==> config.mk <==
export PLATFORM = asap7
export DESIGN_NAME = coherence_bus_ctrl
export DESIGN_NICKNAME = d
export VERILOG_FILES = /design/src/rtl/cpu_types_pkg.sv /design/src/rtl/bus_rr_arbiter.sv /design/src/rtl/coherence_bus_ctrl.sv
export SDC_FILE = /design/constraint.sdc
export NUM_CORES = 1
export LEC_CHECK = 0
export BUFFER_PORTS_ARGS = -buffer_cell BUFx2_ASAP7_75t_R
export CORE_AREA = 1 1 16.4 16.6
export CORNER = BC
export CTS_CLUSTER_SIZE = 30
export DETAILED_ROUTE_END_ITERATION = 7
export DIE_AREA = 0 0 17.4 17.6
export GPL_ROUTABILITY_DRIVEN = 0
export HOLD_SLACK_MARGIN = 10.0
export PLACE_DENSITY = 0.79
export SYNTH_ARGS = -nofsm -noshare
export SYNTH_HDL_FRONTEND = slang
export SYNTH_SLANG_ARGS = --single-unit
==> constraint.sdc <==
# times in ps, capacitances in fF
create_clock -name CLK -period 310 [get_ports CLK]
set_input_delay 62 -clock CLK [delete_from_list [all_inputs] [get_ports CLK]]
set_output_delay 62 -clock CLK [all_outputs]
set_load 3 [all_outputs]
==> src/rtl/cpu_types_pkg.sv <==
// Shared types for the dual-core coherence bus: FSM states, request classes,
// default snoop hold time and the two-core tie-break helper.
package cpu_types_pkg;

  localparam int unsigned SNOOP_CYCLES_DEF = 2;

  typedef enum logic [2:0] {
    IDLE,
    INV,
    WB,
    SNOOP,
    C2C,
    RAMRD,
    IFETCH
  } bus_state_t;

  typedef enum logic [2:0] {
    CLS_NONE,
    CLS_IREAD,
    CLS_DREAD,
    CLS_DWRITE,
    CLS_CCWRITE
  } req_class_t;

  // With both cores requesting, the one that did not win last time goes first.
  function automatic logic pick_core(input logic [1:0] req, input logic last);
    if (req == 2'b11) begin
      return ~last;
    end
    return req[1];
  endfunction

endpackage

==> src/rtl/bus_rr_arbiter.sv <==
// Fixed-priority class arbiter (ccwrite > dWEN > dREN > iREN) with a
// round-robin tie-break between the two cores inside a class.
module bus_rr_arbiter
  import cpu_types_pkg::*;
(
  input  logic       CLK,
  input  logic       nRST,
  input  logic       grant_en,
  input  logic [1:0] ccwrite,
  input  logic [1:0] dWEN,
  input  logic [1:0] dREN,
  input  logic [1:0] iREN,
  output logic       gnt_valid,
  output logic       gnt_core,
  output req_class_t gnt_class
);

  logic last_grant_q, last_grant_d;

  // Pick the highest pending class, then the core within it.
  always_comb begin
    gnt_valid    = 1'b1;
    gnt_core     = 1'b0;
    gnt_class    = CLS_NONE;
    last_grant_d = last_grant_q;
    if (|ccwrite) begin
      gnt_class = CLS_CCWRITE;
      gnt_core  = pick_core(ccwrite, last_grant_q);
    end else if (|dWEN) begin
      gnt_class = CLS_DWRITE;
      gnt_core  = pick_core(dWEN, last_grant_q);
    end else if (|dREN) begin
      gnt_class = CLS_DREAD;
      gnt_core  = pick_core(dREN, last_grant_q);
    end else if (|iREN) begin
      gnt_class = CLS_IREAD;
      gnt_core  = pick_core(iREN, last_grant_q);
    end else begin
      gnt_valid = 1'b0;
    end
    if (grant_en && gnt_valid) begin
      last_grant_d = gnt_core;
    end
  end

  // Remember which core won the most recent grant.
  always_ff @(posedge CLK or negedge nRST) begin
    if (!nRST) begin
      last_grant_q <= 1'b0;
    end else begin
      last_grant_q <= last_grant_d;
    end
  end

endmodule

==> src/rtl/coherence_bus_ctrl.sv <==
// Dual-core memory/coherence controller: one RAM port shared by two icaches
// and two dcaches, with MSI snooping between the dcaches. All outputs are
// decoded from registered state so reset drops every strobe at once.
module coherence_bus_ctrl
  import cpu_types_pkg::*;
#(
  parameter int unsigned CPUS         = 2,
  parameter int unsigned SNOOP_CYCLES = SNOOP_CYCLES_DEF
) (
  input  logic             CLK,
  input  logic             nRST,
  input  logic [1:0]       iREN,
  input  logic [1:0][31:0] iaddr,
  output logic [1:0]       iwait,
  output logic [1:0][31:0] iload,
  input  logic [1:0]       dREN,
  input  logic [1:0]       dWEN,
  input  logic [1:0][31:0] daddr,
  input  logic [1:0][31:0] dstore,
  input  logic [1:0]       ccwrite,
  input  logic [1:0]       cctrans,
  output logic [1:0]       dwait,
  output logic [1:0][31:0] dload,
  output logic [1:0]       ccwait,
  output logic [1:0]       ccinv,
  output logic [1:0][31:0] ccsnoopaddr,
  output logic             ramREN,
  output logic             ramWEN,
  output logic [31:0]      ramaddr,
  output logic [31:0]      ramstore,
  input  logic [31:0]      ramload,
  input  logic             ram_ready
);

  localparam int unsigned CORE_W = (CPUS > 1) ? $clog2(CPUS) : 1;
  localparam int unsigned CNT_W  = $clog2(SNOOP_CYCLES + 1);
  localparam logic [CNT_W-1:0] CNT_LAST = CNT_W'(SNOOP_CYCLES - 1);

  bus_state_t        state_q, state_d;
  logic [CORE_W-1:0] core_q, core_d;
  logic [CORE_W-1:0] oth;
  logic [CNT_W-1:0]  cnt_q, cnt_d;
  logic [31:0]       data_q, data_d;

  logic       gnt_valid;
  logic       gnt_core;
  req_class_t gnt_class;
  logic       req_held;

  bus_rr_arbiter u_arb (
    .CLK       (CLK),
    .nRST      (nRST),
    .grant_en  (state_q == IDLE),
    .ccwrite   (ccwrite),
    .dWEN      (dWEN),
    .dREN      (dREN),
    .iREN      (iREN),
    .gnt_valid (gnt_valid),
    .gnt_core  (gnt_core),
    .gnt_class (gnt_class)
  );

  assign oth = ~core_q;

  // Next-state and output decode for the single in-flight transaction.
  always_comb begin
    state_d     = state_q;
    core_d      = core_q;
    cnt_d       = cnt_q;
    data_d      = data_q;
    iwait       = '1;
    dwait       = '1;
    iload       = '0;
    dload       = '0;
    ccwait      = '0;
    ccinv       = '0;
    ccsnoopaddr = '0;
    ramREN      = 1'b0;
    ramWEN      = 1'b0;
    ramaddr     = '0;
    ramstore    = '0;
    case (state_q)
      IDLE: begin
        if (gnt_valid) begin
          core_d = gnt_core;
          cnt_d  = '0;
          case (gnt_class)
            CLS_CCWRITE: state_d = INV;
            CLS_DWRITE:  state_d = WB;
            CLS_DREAD:   state_d = SNOOP;
            CLS_IREAD:   state_d = IFETCH;
            default:     state_d = IDLE;
          endcase
        end
      end
      INV: begin
        ccwait[oth]      = 1'b1;
        ccinv[oth]       = 1'b1;
        ccsnoopaddr[oth] = daddr[core_q];
        ccinv[core_q]    = 1'b1;
        state_d          = IDLE;
      end
      WB: begin
        ramWEN   = 1'b1;
        ramaddr  = daddr[core_q];
        ramstore = dstore[core_q];
        if (ram_ready) begin
          dwait[core_q] = 1'b0;
          state_d       = IDLE;
        end
      end
      SNOOP: begin
        ccwait[oth]      = 1'b1;
        ccsnoopaddr[oth] = daddr[core_q];
        if (cnt_q == CNT_LAST) begin
          cnt_d = '0;
          if (cctrans[oth]) begin
            data_d  = dstore[oth];
            state_d = C2C;
          end else begin
            state_d = RAMRD;
          end
        end else begin
          cnt_d = cnt_q + CNT_W'(1);
        end
      end
      C2C: begin
        ccwait[oth]      = 1'b1;
        ccsnoopaddr[oth] = daddr[core_q];
        ramWEN           = 1'b1;
        ramaddr          = daddr[core_q];
        ramstore         = data_q;
        if (ram_ready) begin
          dload[core_q] = data_q;
          dwait[core_q] = 1'b0;
          state_d       = IDLE;
        end
      end
      RAMRD: begin
        ramREN  = 1'b1;
        ramaddr = daddr[core_q];
        if (ram_ready) begin
          dload[core_q] = ramload;
          dwait[core_q] = 1'b0;
          state_d       = IDLE;
        end
      end
      IFETCH: begin
        ramREN  = 1'b1;
        ramaddr = iaddr[core_q];
        if (ram_ready) begin
          iload[core_q] = ramload;
          iwait[core_q] = 1'b0;
          state_d       = IDLE;
        end
      end
      default: state_d = IDLE;
    endcase
  end

  // State, granted core, snoop counter and latched snoop word.
  always_ff @(posedge CLK or negedge nRST) begin
    if (!nRST) begin
      state_q <= IDLE;
      core_q  <= '0;
      cnt_q   <= '0;
      data_q  <= '0;
    end else begin
      state_q <= state_d;
      core_q  <= core_d;
      cnt_q   <= cnt_d;
      data_q  <= data_d;
    end
  end

  // The strobe that started the current transaction must stay up until it ends.
  always_comb begin
    req_held = 1'b1;
    case (state_q)
      INV:               req_held = ccwrite[core_q];
      WB:                req_held = dWEN[core_q];
      SNOOP, C2C, RAMRD: req_held = dREN[core_q];
      IFETCH:            req_held = iREN[core_q];
      default:           req_held = 1'b1;
    endcase
  end

  a_req_held : assert property (@(posedge CLK) disable iff (!nRST) req_held);

endmodule

==> asap7_excerpts/config.mk <==
# Excerpt of asap7/config.mk
# A value set with ?= is a default, which the design's own settings replace.
export DONT_USE_CELLS          = *x1p*_ASAP7* *xp*_ASAP7*
export DONT_USE_CELLS          += SDF* ICG*
export MIN_ROUTING_LAYER       ?= M2
export MIN_CLK_ROUTING_LAYER   ?= M4
export MAX_ROUTING_LAYER       ?= M7
==> asap7_excerpts/tech.lef <==
# Excerpt of asap7/lef/asap7_tech_1x_201209.lef
LAYER M1
  TYPE ROUTING ;
  DIRECTION VERTICAL ;
  PITCH 0.036 ;
  WIDTH 0.018 ;
END M1
LAYER M2
  TYPE ROUTING ;
  DIRECTION HORIZONTAL ;
  WIDTH 0.018 ;
  PITCH 0.045 0.036 ;
END M2
LAYER M3
  TYPE ROUTING ;
  DIRECTION VERTICAL ;
  PITCH 0.036 ;
  WIDTH 0.018 ;
END M3
LAYER M4
  TYPE ROUTING ;
  DIRECTION HORIZONTAL ;
  PITCH 0.048 ;
  WIDTH 0.024 ;
END M4
LAYER M5
  TYPE ROUTING ;
  DIRECTION VERTICAL ;
  PITCH 0.048 ;
  WIDTH 0.024 ;
END M5
LAYER M6
  TYPE ROUTING ;
  DIRECTION HORIZONTAL ;
  PITCH 0.064 ;
  WIDTH 0.032 ;
END M6
LAYER M7
  TYPE ROUTING ;
  DIRECTION VERTICAL ;
  PITCH 0.064 ;
  WIDTH 0.032 ;
  TYPE ROUTING ;
  DIRECTION VERTICAL ;
END M7
# Excerpt of asap7/lef/asap7sc7p5t_28_R_1x_220121a.lef
SITE asap7sc7p5t
  CLASS CORE ;
  SIZE 0.054 BY 0.270 ;
END asap7sc7p5t
==> asap7_excerpts/setRC.tcl <==
# Excerpt of asap7/setRC.tcl
# kohm/um and fF/um, for estimates until the routed wires are extracted.
set_layer_rc -layer M2 -resistance 4.62311E-02 -capacitance 1.84542E-01
set_layer_rc -layer M3 -resistance 3.63251E-02 -capacitance 1.53955E-01
set_layer_rc -layer M4 -resistance 2.03083E-02 -capacitance 1.89434E-01
set_layer_rc -layer M5 -resistance 1.93005E-02 -capacitance 1.71593E-01
set_layer_rc -layer M6 -resistance 1.18619E-02 -capacitance 1.76146E-01
set_layer_rc -layer M7 -resistance 1.25311E-02 -capacitance 1.47030E-01
set_wire_rc -signal -resistance 3.23151E-02 -capacitance 1.73323E-01
set_wire_rc -clock -resistance 5.13971E-02 -capacitance 1.44549E-01
==> asap7_excerpts/cells.lib <==
/* Parts of the Liberty data used for synthesis and timing (excerpt, values as in the source).
   Cells: for some kinds of gate, the type with the most total area after synthesis of run 1. It
   also covers part of the worst setup path after layout of run 1. Some of that path's arcs have
   their delay table, with only the index points near the path's slews and loads. Units and nominal
   conditions, the same in each file, are given once. Other cells, attributes and tables are
   omitted. */
/* asap7/lib/NLDM/asap7sc7p5t_AO_RVT_FF_nldm_211120.lib.gz */
library (asap7sc7p5t_AO_RVT_FF_nldm_211120) {
  delay_model : table_lookup;
  capacitive_load_unit (1,ff);
  leakage_power_unit : "1pW";
  time_unit : "1ps";
  voltage_unit : "1V";
  input_threshold_pct_fall : 50;
  input_threshold_pct_rise : 50;
  nom_temperature : 0;
  nom_voltage : 0.77;
  output_threshold_pct_fall : 50;
  output_threshold_pct_rise : 50;
  slew_lower_threshold_pct_fall : 10;
  slew_lower_threshold_pct_rise : 10;
  slew_upper_threshold_pct_fall : 90;
  slew_upper_threshold_pct_rise : 90;
  operating_conditions (PVT_0P77V_0C) {
    process : 1;
    temperature : 0;
    voltage : 0.77;
  }
  cell (AO21x1_ASAP7_75t_R) {
    area : 0.08748;
    leakage_power () {
      value : 82.0151;
    }
    pin (Y) {
      direction : output;
      function : "(A1 * A2) + (B)";
    }
    pin (A1) {
      direction : input;
      capacitance : 0.620008;
    }
    pin (A2) {
      direction : input;
      capacitance : 0.634173;
    }
    pin (B) {
      direction : input;
      capacitance : 0.634463;
    }
  }
}
/* asap7/lib/NLDM/asap7sc7p5t_INVBUF_RVT_FF_nldm_220122.lib.gz */
library (asap7sc7p5t_INVBUF_RVT_FF_nldm_211120) {
  lu_table_template (delay_template_7x7_x1) {
    variable_1 : input_net_transition;
    variable_2 : total_output_net_capacitance;
  }
  cell (BUFx2_ASAP7_75t_R) {
    area : 0.0729;
    pin (Y) {
      direction : output;
      function : "A";
      timing () {
        related_pin : "A";
        timing_sense : positive_unate;
        timing_type : combinational;
        cell_rise (delay_template_7x7_x1) {
          index_1 ("5, 10");
          index_2 ("1.44, 2.88, 5.76, 11.52");
          values ( \
            "12.833, 15.1458, 19.2469, 27.0069", \
            "14.375, 16.6819, 20.7855, 28.5441" \
          );
        }
      }
    }
    pin (A) {
      direction : input;
      capacitance : 0.577042;
    }
  }
  cell (BUFx3_ASAP7_75t_R) {
    area : 0.08748;
    pin (Y) {
      direction : output;
      function : "A";
      timing () {
        related_pin : "A";
        timing_sense : positive_unate;
        timing_type : combinational;
        cell_rise (delay_template_7x7_x1) {
          index_1 ("20, 40");
          index_2 ("1.44, 2.88, 5.76");
          values ( \
            "15.8255, 17.495, 20.3944", \
            "19.397, 21.1285, 24.0605" \
          );
        }
      }
    }
    pin (A) {
      direction : input;
      capacitance : 0.693513;
    }
  }
}
/* asap7/lib/NLDM/asap7sc7p5t_SIMPLE_RVT_FF_nldm_211120.lib.gz */
library (asap7sc7p5t_SIMPLE_RVT_FF_nldm_250407) {
  lu_table_template (delay_template_7x7) {
    variable_1 : input_net_transition;
    variable_2 : total_output_net_capacitance;
  }
  cell (AND2x2_ASAP7_75t_R) {
    area : 0.08748;
    cell_leakage_power : 91.3895;
    leakage_power () {
      value : 91.3895;
    }
    pin (Y) {
      direction : output;
      function : "(A * B)";
    }
    pin (A) {
      direction : input;
      capacitance : 0.565527;
    }
    pin (B) {
      direction : input;
      capacitance : 0.577011;
    }
  }
  cell (AND3x1_ASAP7_75t_R) {
    area : 0.08748;
    pin (Y) {
      direction : output;
      function : "(A * B * C)";
      timing () {
        related_pin : "A";
        timing_sense : positive_unate;
        timing_type : combinational;
        cell_rise (delay_template_7x7) {
          index_1 ("10, 20, 40");
          index_2 ("0.72, 1.44");
          values ( \
            "17.3127, 19.9042", \
            "19.8466, 22.4517", \
            "23.2598, 25.891" \
          );
        }
      }
    }
    pin (A) {
      direction : input;
      capacitance : 0.653322;
    }
    pin (B) {
      direction : input;
      capacitance : 0.612447;
    }
    pin (C) {
      direction : input;
      capacitance : 0.645417;
    }
  }
}
/* asap7/lib/NLDM/asap7sc7p5t_SEQ_RVT_FF_nldm_220123.lib */
library (asap7sc7p5t_SEQ_RVT_FF_nldm_220123) {
  lu_table_template (delay_template_7x7) {
    variable_1 : input_net_transition;
    variable_2 : total_output_net_capacitance;
  }
  cell (DFFASRHQNx1_ASAP7_75t_R) {
    area : 0.37908;
    leakage_power () {
      value : 190.671;
    }
    pin (QN) {
      direction : output;
      function : "IQN";
      timing () {
        related_pin : "CLK";
        timing_sense : non_unate;
        timing_type : rising_edge;
        cell_rise (delay_template_7x7) {
          index_1 ("10, 20");
          index_2 ("2.88, 5.76, 11.52");
          values ( \
            "47.8334, 57.5094, 74.0094", \
            "50.5411, 60.2201, 76.7139" \
          );
        }
      }
    }
    pin (CLK) {
      direction : input;
      capacitance : 0.503152;
    }
    pin (D) {
      direction : input;
      capacitance : 0.623429;
    }
    pin (RESETN) {
      direction : input;
      capacitance : 0.802909;
    }
    pin (SETN) {
      direction : input;
      capacitance : 1.16446;
    }
    ff (IQN,IQNN) {
      clear : "!SETN";
      clocked_on : "CLK";
      next_state : "!D";
      preset : "!RESETN";
    }
  }
}
**Yosys cells after proc, flatten, opt, wreduce, memory -nomap -nowiden**

Index checks and enable logic that the tools add are counted.

- Memory bits (read-only): 0
- Bits of input ports: 237
- RAM bits: 0
- Output and inout port bits: 266
- Memories: 0
- Flip-flop bits (word level): 39
- Logic and storage cells: 128
- Bits in latches: 0

- Divide/modulo/power cells: 0
- Shifts and indexed selects: 0
- Bitwise logic cells: 7
- Add/sub/neg operators: 1
- Mux-type cells: 75
- Order comparisons: 4
- Equal/unequal tests: 18
- Multipliers: 0
- Reductions and logical operators: 18

Operators by type and width:

| kind | count |
|---|---|
| $mux W32 | 10 |
| $mux W64 | 4 |
| $and A64 B64 Y64 | 3 |
| $pmux W32 S2 | 2 |
| $pmux W64 S2 | 1 |
| $demux W32 S1 | 2 |
| $mux W1 | 38 |
| $mux W3 | 6 |
| $mux W2 | 7 |
| $eq A3 B2 Y1 const B | 4 |
| $eq A3 B3 Y1 const B | 4 |
| $pmux W3 S4 | 1 |
| $reduce_or A2 Y1 | 6 |
| $pmux W3 S3 | 1 |
| $eq A2 B2 Y1 const B | 4 |
| $eq A3 B1 Y1 const B | 2 |
| $reduce_and A3 Y1 | 2 |
| $reduce_or A3 Y1 | 2 |
| $lt A1 B2 Y1 const B | 2 |
| $ne A2 B2 Y1 const B | 2 |
| $pmux W2 S2 | 1 |
| $reduce_and A2 Y1 | 2 |
| $reduce_or A4 Y1 | 1 |
| $logic_and A1 B1 Y1 | 3 |
| 10 further kinds | 13 |

**Depth between registers and ports, before layout**

Gate-level depths: netlist of run 1.

- Depth in word-level cells: 11
- Depth in mapped cells: 7
- Gate-level depth less buffers: 5

**Modules after synthesis**

A second synthesis of run 1 with hierarchy kept.

- Cells, all modules: 899
- Area total of the unflattened synthesis: 91.329 um^2

Modules (own cells, without submodules):

| module | cells an instance | seq. area each (um^2) | times used | area an instance (um^2) |
|---|---|---|---|---|
| coherence_bus_ctrl | 872 | 14.405 | 1 | 88.632 |
| bus_rr_arbiter | 27 | 0.379 | 1 | 2.697 |

**Worst setup path before layout of run 1**

Ideal clock, no wire load.

- Path type: reg2out
- Start point: register state_q[0]
- End point: output port iload[23] in the netlist's numbering
- Data required time: 248.0 ps
- Buffers on the path: 2
- Stages on the path, launching flop included: 6
- Arrival time: 172.2 ps
- Setup slack: 75.8 ps
- Cells stage by stage: DFFASRHQNx1 > BUFx3 > AND3x1 > AND3x1 > BUFx2 > AND2x2

RTL lines:

| item | RTL line | RTL |
|---|---|---|
| start: declaration | coherence_bus_ctrl.sv:39 | `bus_state_t state_q, state_d;` |
| start signal: assignment | coherence_bus_ctrl.sv:169 | `state_q <= state_d;` |
| end: declaration | coherence_bus_ctrl.sv:15 | `output logic [1:0][31:0] iload,` |

**Use of the excerpt's cells after synthesis of run 1**

Cells by type:

| cell type | count | area (um^2) |
|---|---|---|
| AND2x2 | 259 | 22.657 |
| DFFASRHQNx1 | 38 | 14.405 |
| AO21x1 | 101 | 8.835 |
| BUFx2 | 71 | 5.176 |
| AND3x1 | 45 | 3.937 |
| BUFx3 | 7 | 0.612 |
| types not in the excerpt (24) | 311 | 30.880 |
| total | 832 | 86.503 |

**Worst setup path after layout of run 1, arc by arc**

Extracted parasitics: loads include the wires, and delays are computed at the effective capacitance, not at the whole load.

- Path type: reg2out
- Launch clock arrival: 42.0 ps

Arc by arc:

| cell type | pins | transitions | wire delay to the input (ps) | slew at the input (ps) | load (fF) | cell delay (ps) |
|---|---|---|---|---|---|---|
| DFFASRHQNx1 | CLK -> QN | rise -> rise | 0.0 | 17.9 | 3.59 | 52.2 |
| BUFx3 | A -> Y | rise -> rise | 0.2 | 32.2 | 3.03 | 19.8 |
| AND3x1 | C -> Y | rise -> rise | 0.3 | 10.1 | 2.86 | 24.7 |
| AND3x1 | A -> Y | rise -> rise | 0.1 | 21.7 | 0.71 | 20.1 |
| BUFx5 | A -> Y | rise -> rise | 0.0 | 9.1 | 30.11 | 22.4 |
| AND2x4 | B -> Y | rise -> rise | 24.0 | 83.9 | 1.02 | 24.4 |
| BUFx2 | A -> Y | rise -> rise | 0.2 | 7.7 | 3.18 | 16.3 |

- Arrival time: 247.1 ps
- Data required time: 248.0 ps
- Setup slack: 0.9 ps

==> impl_results.md, run 1 <==
* Fin util at 53.7%
* Area of the die at around 310 um2
* Cell area after synthesis at slightly below 90 um2
* Cell with the most instances after synthesis: AND2x2
* First-pass GRT wire length at slightly below 5 mm
* IO Count at between 500 and 600
* Top Family by Delay on Critical Path: simple AND/OR/NAND/NOR gates
* Share of layout cells above drive strength 1 at between 60% and 70%
* Synth Instances at about 830
* HPWL Detailed at approximately 2.7 mm
* Crit path max fanout at 33
* Status: completed
* Via-to-Cell Ratio at ~7.0
* Residual DRC at 0
* Clock Skew at a little under 3 ps
* Mapped Avg Cell Area at roughly 0.10 um2
* Row count at between 50 and 60
* Antenna Violating Nets Remaining at 0
* Maximum clock path buffer count at 2
* Wire per inst at 2.38 um
* Post-synth top area cell: AND2x2
* Async set or reset register ratio after synthesis at 100%
* Fin. Hold Viols at 0
* Final setup violation count at 0
* Total number of vias at around 10,000
* Total global-route track usage at 12.5%
* Die H at about 18 um
* Pwr per Cell Area at 19,800 mW/mm2
* Final Cell Area at around 130 um2
* Total wire length at between 3 and 4 mm
* H-tree Lvls at 2
* Reg clk slew, reported paths at 18 ps
* Crit path from: state_q[0]
* Period minus WS final at a little over 300 ps
* Final setup TNS at 0 ps
* Yosys top cell area share at a little over a quarter
* FMAX at about 3200 MHz
* Worst r2r dst: data_q[8]
* Worst Reg2Reg Path Length in Cells at 8
* Most common cell on crit path: AND3x1
* Ys Warns at 1
* Worst R2R Setup Slack at 25 ps
* Chip width at around 17 um
* Pre-antenna DRT Iters at 4
* Leakage at between 80 and 90 nW
* M2 wire length at approximately 1.0 mm
* Worst hold-check path type: in2async
* WP data required at 248 ps
* Setup crit end kind: primary output
* Initial core utilization at 36.7%
* Vias in the first global route at approximately 9,500
* CP peak stage delay at about 52 ps
* Core Area at between 200 and 250 um2
* Routed length on M4 at 607 um
* Diode count at 0
* IO buf count at ~500
* Cell Chain, Critical Path: BUFx3 > AND3x1 > AND3x1 > BUFx5 > AND2x4 > BUFx2
* Routed wl M3 at about 1.5 mm
* GRT overflow at 0
* Slew @ Worst Pin at roughly 140 ps
* Synth top cells by count: 259 x AND2x2, 101 x AO21x1, 77 x INVx1
* Final #Nets at 1,562
* CTS sink count at 38
* Pin count of the biggest net entering global routing at 97
* Seq cells post-synth at 38
* Max-cap viol count at 0
* Register area share after synthesis at about 17%
* CTS root buf: BUFx4
* Synth area leaders: AND2x2 26%, DFFASRHQNx1 17%, AO21x1 10%
* Pwr Total at between 0.002 and 0.003 W
* Clk Latency, worst-skew pair at approximately 42 ps
* Prevailing post-synth register cell: DFFASRHQNx1
* Area delta synth->final at 46.5%
* Tcrit/Tclk final at 99.7%
* Worst VDD drop at about 5.3 mV
* DRT iter0 DRCs at 199
* TritonCTS clock tree: done
* RSZ-0062 raised after global routing: yes
* Library cells used by synthesis at 30
* Area of placed instances at about 120 um2
* CP max-delay cell: DFFASRHQNx1
* Reg-to-reg startpoint: u_arb.last_grant_q
* CTS Buf Count at 5
* Slew headroom at approximately 56%
* Worst path bufs/invs at 3
* Pins Over Slew Limit at 0
* Critical path class: reg2out
* Worst EP arrival at ~250 ps
* Startpoint types: register
## layout make-up
class	count	area [um2]
fillers	1277	109
multi-input cells	630	62.3
repair buffers	533	40.7
flip-flops and latches	38	14.4
inverters	79	3.56
well taps	114	3.32
tie cells	38	1.66
clock buffers	7	0.656
clock inverters	1	0.0729
## metal layers
layer,vias up,track usage [%],part of all wire (%)
M5,0,5.90,8.3
M1,3786,-,-
M3,977,24.0,43
M4,239,7.87,18
M2,5012,23.7,30
M6,0,0,0
M7,-,0,0
## worst register-to-register path, stage by stage (launching register included)
cell	delay, ps
DFFASRHQNx1	44
BUFx3	18
BUFx16f	18
AND2x4	55
AO21x1	18
INVx1	8
OR4x1	26
BUFx3	31
AOI21x1	53
## what timing repair did
item / 4_1_cts / 5_1_grt
setup endpoints to repair: 188 / 139
pin swaps: 0 / 12
hold endpoints to repair: 0 / 0
hold buffers: 0 / 0
setup buffers: 5 / 2
gates resized for setup: 0 / 25
gates cloned: 1 / 2
## placed cells by master (no fill, tap or decap), types with 34 or more instances in the layout
master and count:
DFFASRHQNx1 38, AND2x2 246, BUFx2 503, AO22x1 65
TIEHIx1 38, AO21x1 100, AND3x1 45, OA211x2 36
INVx1 76, NAND2x1 35, AOI21x1 34
## worst max path at each step
| stage | cells after the start | endpoint |
|---|---|---|
| finish | 6 | iload[5] |
| global route | 6 | iload[5] |
| CTS | 6 | ramaddr[6] |
| detailed placement | 6 | iload[3] |
| global placement | 6 | dload[0] |
| floorplan | 5 | iload[23] |
## registers in the layout, indices dropped and copies added, names as in the netlist
register	flops
state_q	3
u_arb.last_grant_q	1
cnt_q	2
data_q	32
## where the power goes
| part | leakage [nW] | switching [W] | internal (W) | total [W] |
|---|---|---|---|---|
| clock | 0.516 | 0.0000613 | 0.0000486 | 0.000110 |
| sequential | 4.78 | 0.0000496 | 0.000270 | 0.000319 |
| combinational | 81.9 | 0.00112 | 0.000966 | 0.00208 |
## cells by family (layout without fill, tap and decap cells)
kind of cell,Yosys count,count (layout),synth area share [%]
compound gates,275,275,34.9
simple gates,355,355,36.2
other cells,1,38,0.0506
flops,38,38,16.7
buf+inv,163,620,12.2
## per-stage QoR
stage,instances,setup slack [ps],hold WS [ps]
2_1_floorplan,869,75.8,38.0
5_1_grt,1440,-5.10,39.4
6_report,1440,0.941,37.1
3_3_place_gp,1422,40.4,38.9
3_5_place_dp,1422,36.4,39.3
4_1_cts,1436,2.51,39.4
(Power assumes the default switching activity.)
==> run 2, diff against run 1 <==
- CTS_CLUSTER_DIAMETER: not set -> 40
- SETUP_SLACK_MARGIN: not set -> 2.0
==> run 2 against run 1 <==
Against the previous run:
- register-to-register slack barely moved
- clock power barely moved
- design area fell by 0.30%
- sequential power barely moved
- non-clock buffer count did not move
- combinational power barely moved
- die area did not move
- maximum frequency rose by 1.5%
- power barely moved
- via count fell by 0.17%
- critical endpoint is now iload[3]
- highest routed layer is now M7
==> impl_results.md, run 2 (synthesis results as in run 1) <==
* IO buf count at roughly 500
* Tcrit/Tclk final at between 90% and 100%
* Area of placed instances at approximately 120 um2
* Pwr per Cell Area at around 20,000 mW/mm2
* M4 usage at roughly 8%
* Initial core utilization at 36.7%
* Residual DRC at 0
* Critical path class: reg2out
* Reg clk slew, reported paths at ~18 ps
* Pins Over Slew Limit at 0
* Top Registers: data_q: 32 flops, state_q: 3 flops, cnt_q: 2 flops
* RSZ-0062 raised after global routing: yes
* Total wire length at 3.41 mm
* Slew @ Worst Pin at roughly 140 ps
* Die H at 17.6 um
* Row count at 57
* TritonCTS clock tree: done
* Total number of vias at about 10,000
* Pre-antenna DRT Iters at 4
* WP data required at around 250 ps
* Final Cell Area at between 100 and 150 um2
* DRT iter0 DRCs at approximately 180
* Area of the die at about 310 um2
* Antenna Violating Nets Remaining at 0
* Max reg flops at 32
* Max-cap viol count at 0
* Via-to-Cell Ratio at 6.94
* Area delta synth->final at 46.0%
* Largest reg by FF count: data_q
* Most common cell after layout, fill and taps aside: BUFx2
* Diode count at 0
* Vias in the first global route at approximately 9,500
* Chip width at 17.4 um
* Final #Nets at 1,562
* Crit path max fanout at 33
* Total global-route track usage at between 10% and 20%
* H-tree Lvls at 2
* CTS root buf: BUFx4
* FMAX at 3280 MHz
* Setup crit end kind: primary output
* Status: completed
* Share of layout cells above drive strength 1 at between 60 and 70%
* Leakage at 86.7 nW
* Most frequent cells in the layout: 503 x BUFx2, 253 x AND2x2, 100 x AO21x1
* GRT M2 Usage at a little under a quarter
* CTS sink count at 38
* Clk Latency, worst-skew pair at between 40 and 50 ps
* M3 Track Usage GR at between 20% and 30%
* Final setup violation count at 0
* Worst VDD drop at around 5.3 mV
* Period minus WS final at roughly 300 ps
* Pin count of the biggest net entering global routing at 97
* IO Count at just over 500
* CTS Buf Count at 5
* Clock Skew at 3.00 ps
* Fin. Hold Viols at 0
* Startpoint types: register
* First-pass GRT wire length at a little under 5 mm
* Worst hold-check path type: in2async
* Worst EP arrival at between 200 and 250 ps
* HPWL Detailed at ~2.7 mm
* Slew headroom at between 50% and 60%
* Non-filler cells in the finished layout at roughly 1,400
* Wire per inst at between 2 and 2.5 um
* Busiest grt layer: M3
* Fin util at between 50% and 60%
* GRT overflow at 0
* Maximum clock path buffer count at 2
* Core Area at about 240 um2
* Placed cells at 1,422
* Hold_buf cts at 0
[run 2: cell count changes in the layout (fill, tap and decap cells not counted)]
cell	change
INVx3	-1
INVx4	+1
AO22x2	+1
AND2x2	+7
BUFx4f	-1
BUFx5	+1
AO22x1	-1
AND2x4	-7
[run 2: layout make-up]
class	instances	area, um2
multi-input cells	630	61.9
clock inverters	1	0.0729
inverters	79	3.57
fillers	1288	110
tie cells	38	1.66
clock buffers	7	0.656
flip-flops and latches	38	14.4
well taps	114	3.32
repair buffers	533	40.7
[run 2: metrics by stage]
| step | worst slack [ps] | setup TNS, ps | hold slack (ps) | total power, W |
|---|---|---|---|---|
| after floorplan | 75.8 | 0 | 38.0 | 0.00183 |
| after global placement | 40.4 | 0 | 38.9 | 0.00230 |
| after detailed placement | 36.4 | 0 | 39.3 | 0.00231 |
| after CTS | 2.51 | 0 | 39.4 | 0.00246 |
| after global routing | -0.528 | -0.970 | 39.4 | 0.00260 |
| final | 5.45 | 0 | 36.9 | 0.00251 |
[run 2: layer usage]
layer,wire length (um),part of all wire (%)
M7,5,0.15
M6,0,0
M2,1030,30
M4,612,18
M3,1470,43
M5,285,8.4
[run 2: worst max-delay path, stage by stage, from the launching register on]
cell         delay, ps
DFFASRHQNx1         52
BUFx3               20
AND3x1              25
AND3x1              20
BUFx5               22
AND2x2              24
BUFx2               17
[run 2: final timing paths]
check                                   startpoint    endpoint  slack (ps)  cells after the start
worst max-delay path                    state_q[0]    iload[3]           5                      6
worst min-delay path                          nRST  data_q[29]          37                      1
max in group asynchronous                     nRST   data_q[1]         237                      1
worst max register to register  u_arb.last_grant_q   data_q[1]          25                      8
worst min register to register           data_q[9]   data_q[9]          39                      1
min in group CLK                         data_q[9]   data_q[9]          39                      1
[run 2: what timing repair did]
item / CTS / global route
cloned: 1 / 2
hold endpoints to repair: 0 / 0
gates resized for setup: 0 / 21
endpoints found under the setup margin: 212 / 162
pin swaps: 0 / 8
setup buffers: 5 / 2
[run 2: power breakdown]
part / switching [W] / internal (W) / total, W
clock: 0.0000612 / 0.0000486 / 0.000110
sequential: 0.0000495 / 0.000270 / 0.000319
combinational: 0.00112 / 0.000966 / 0.00208
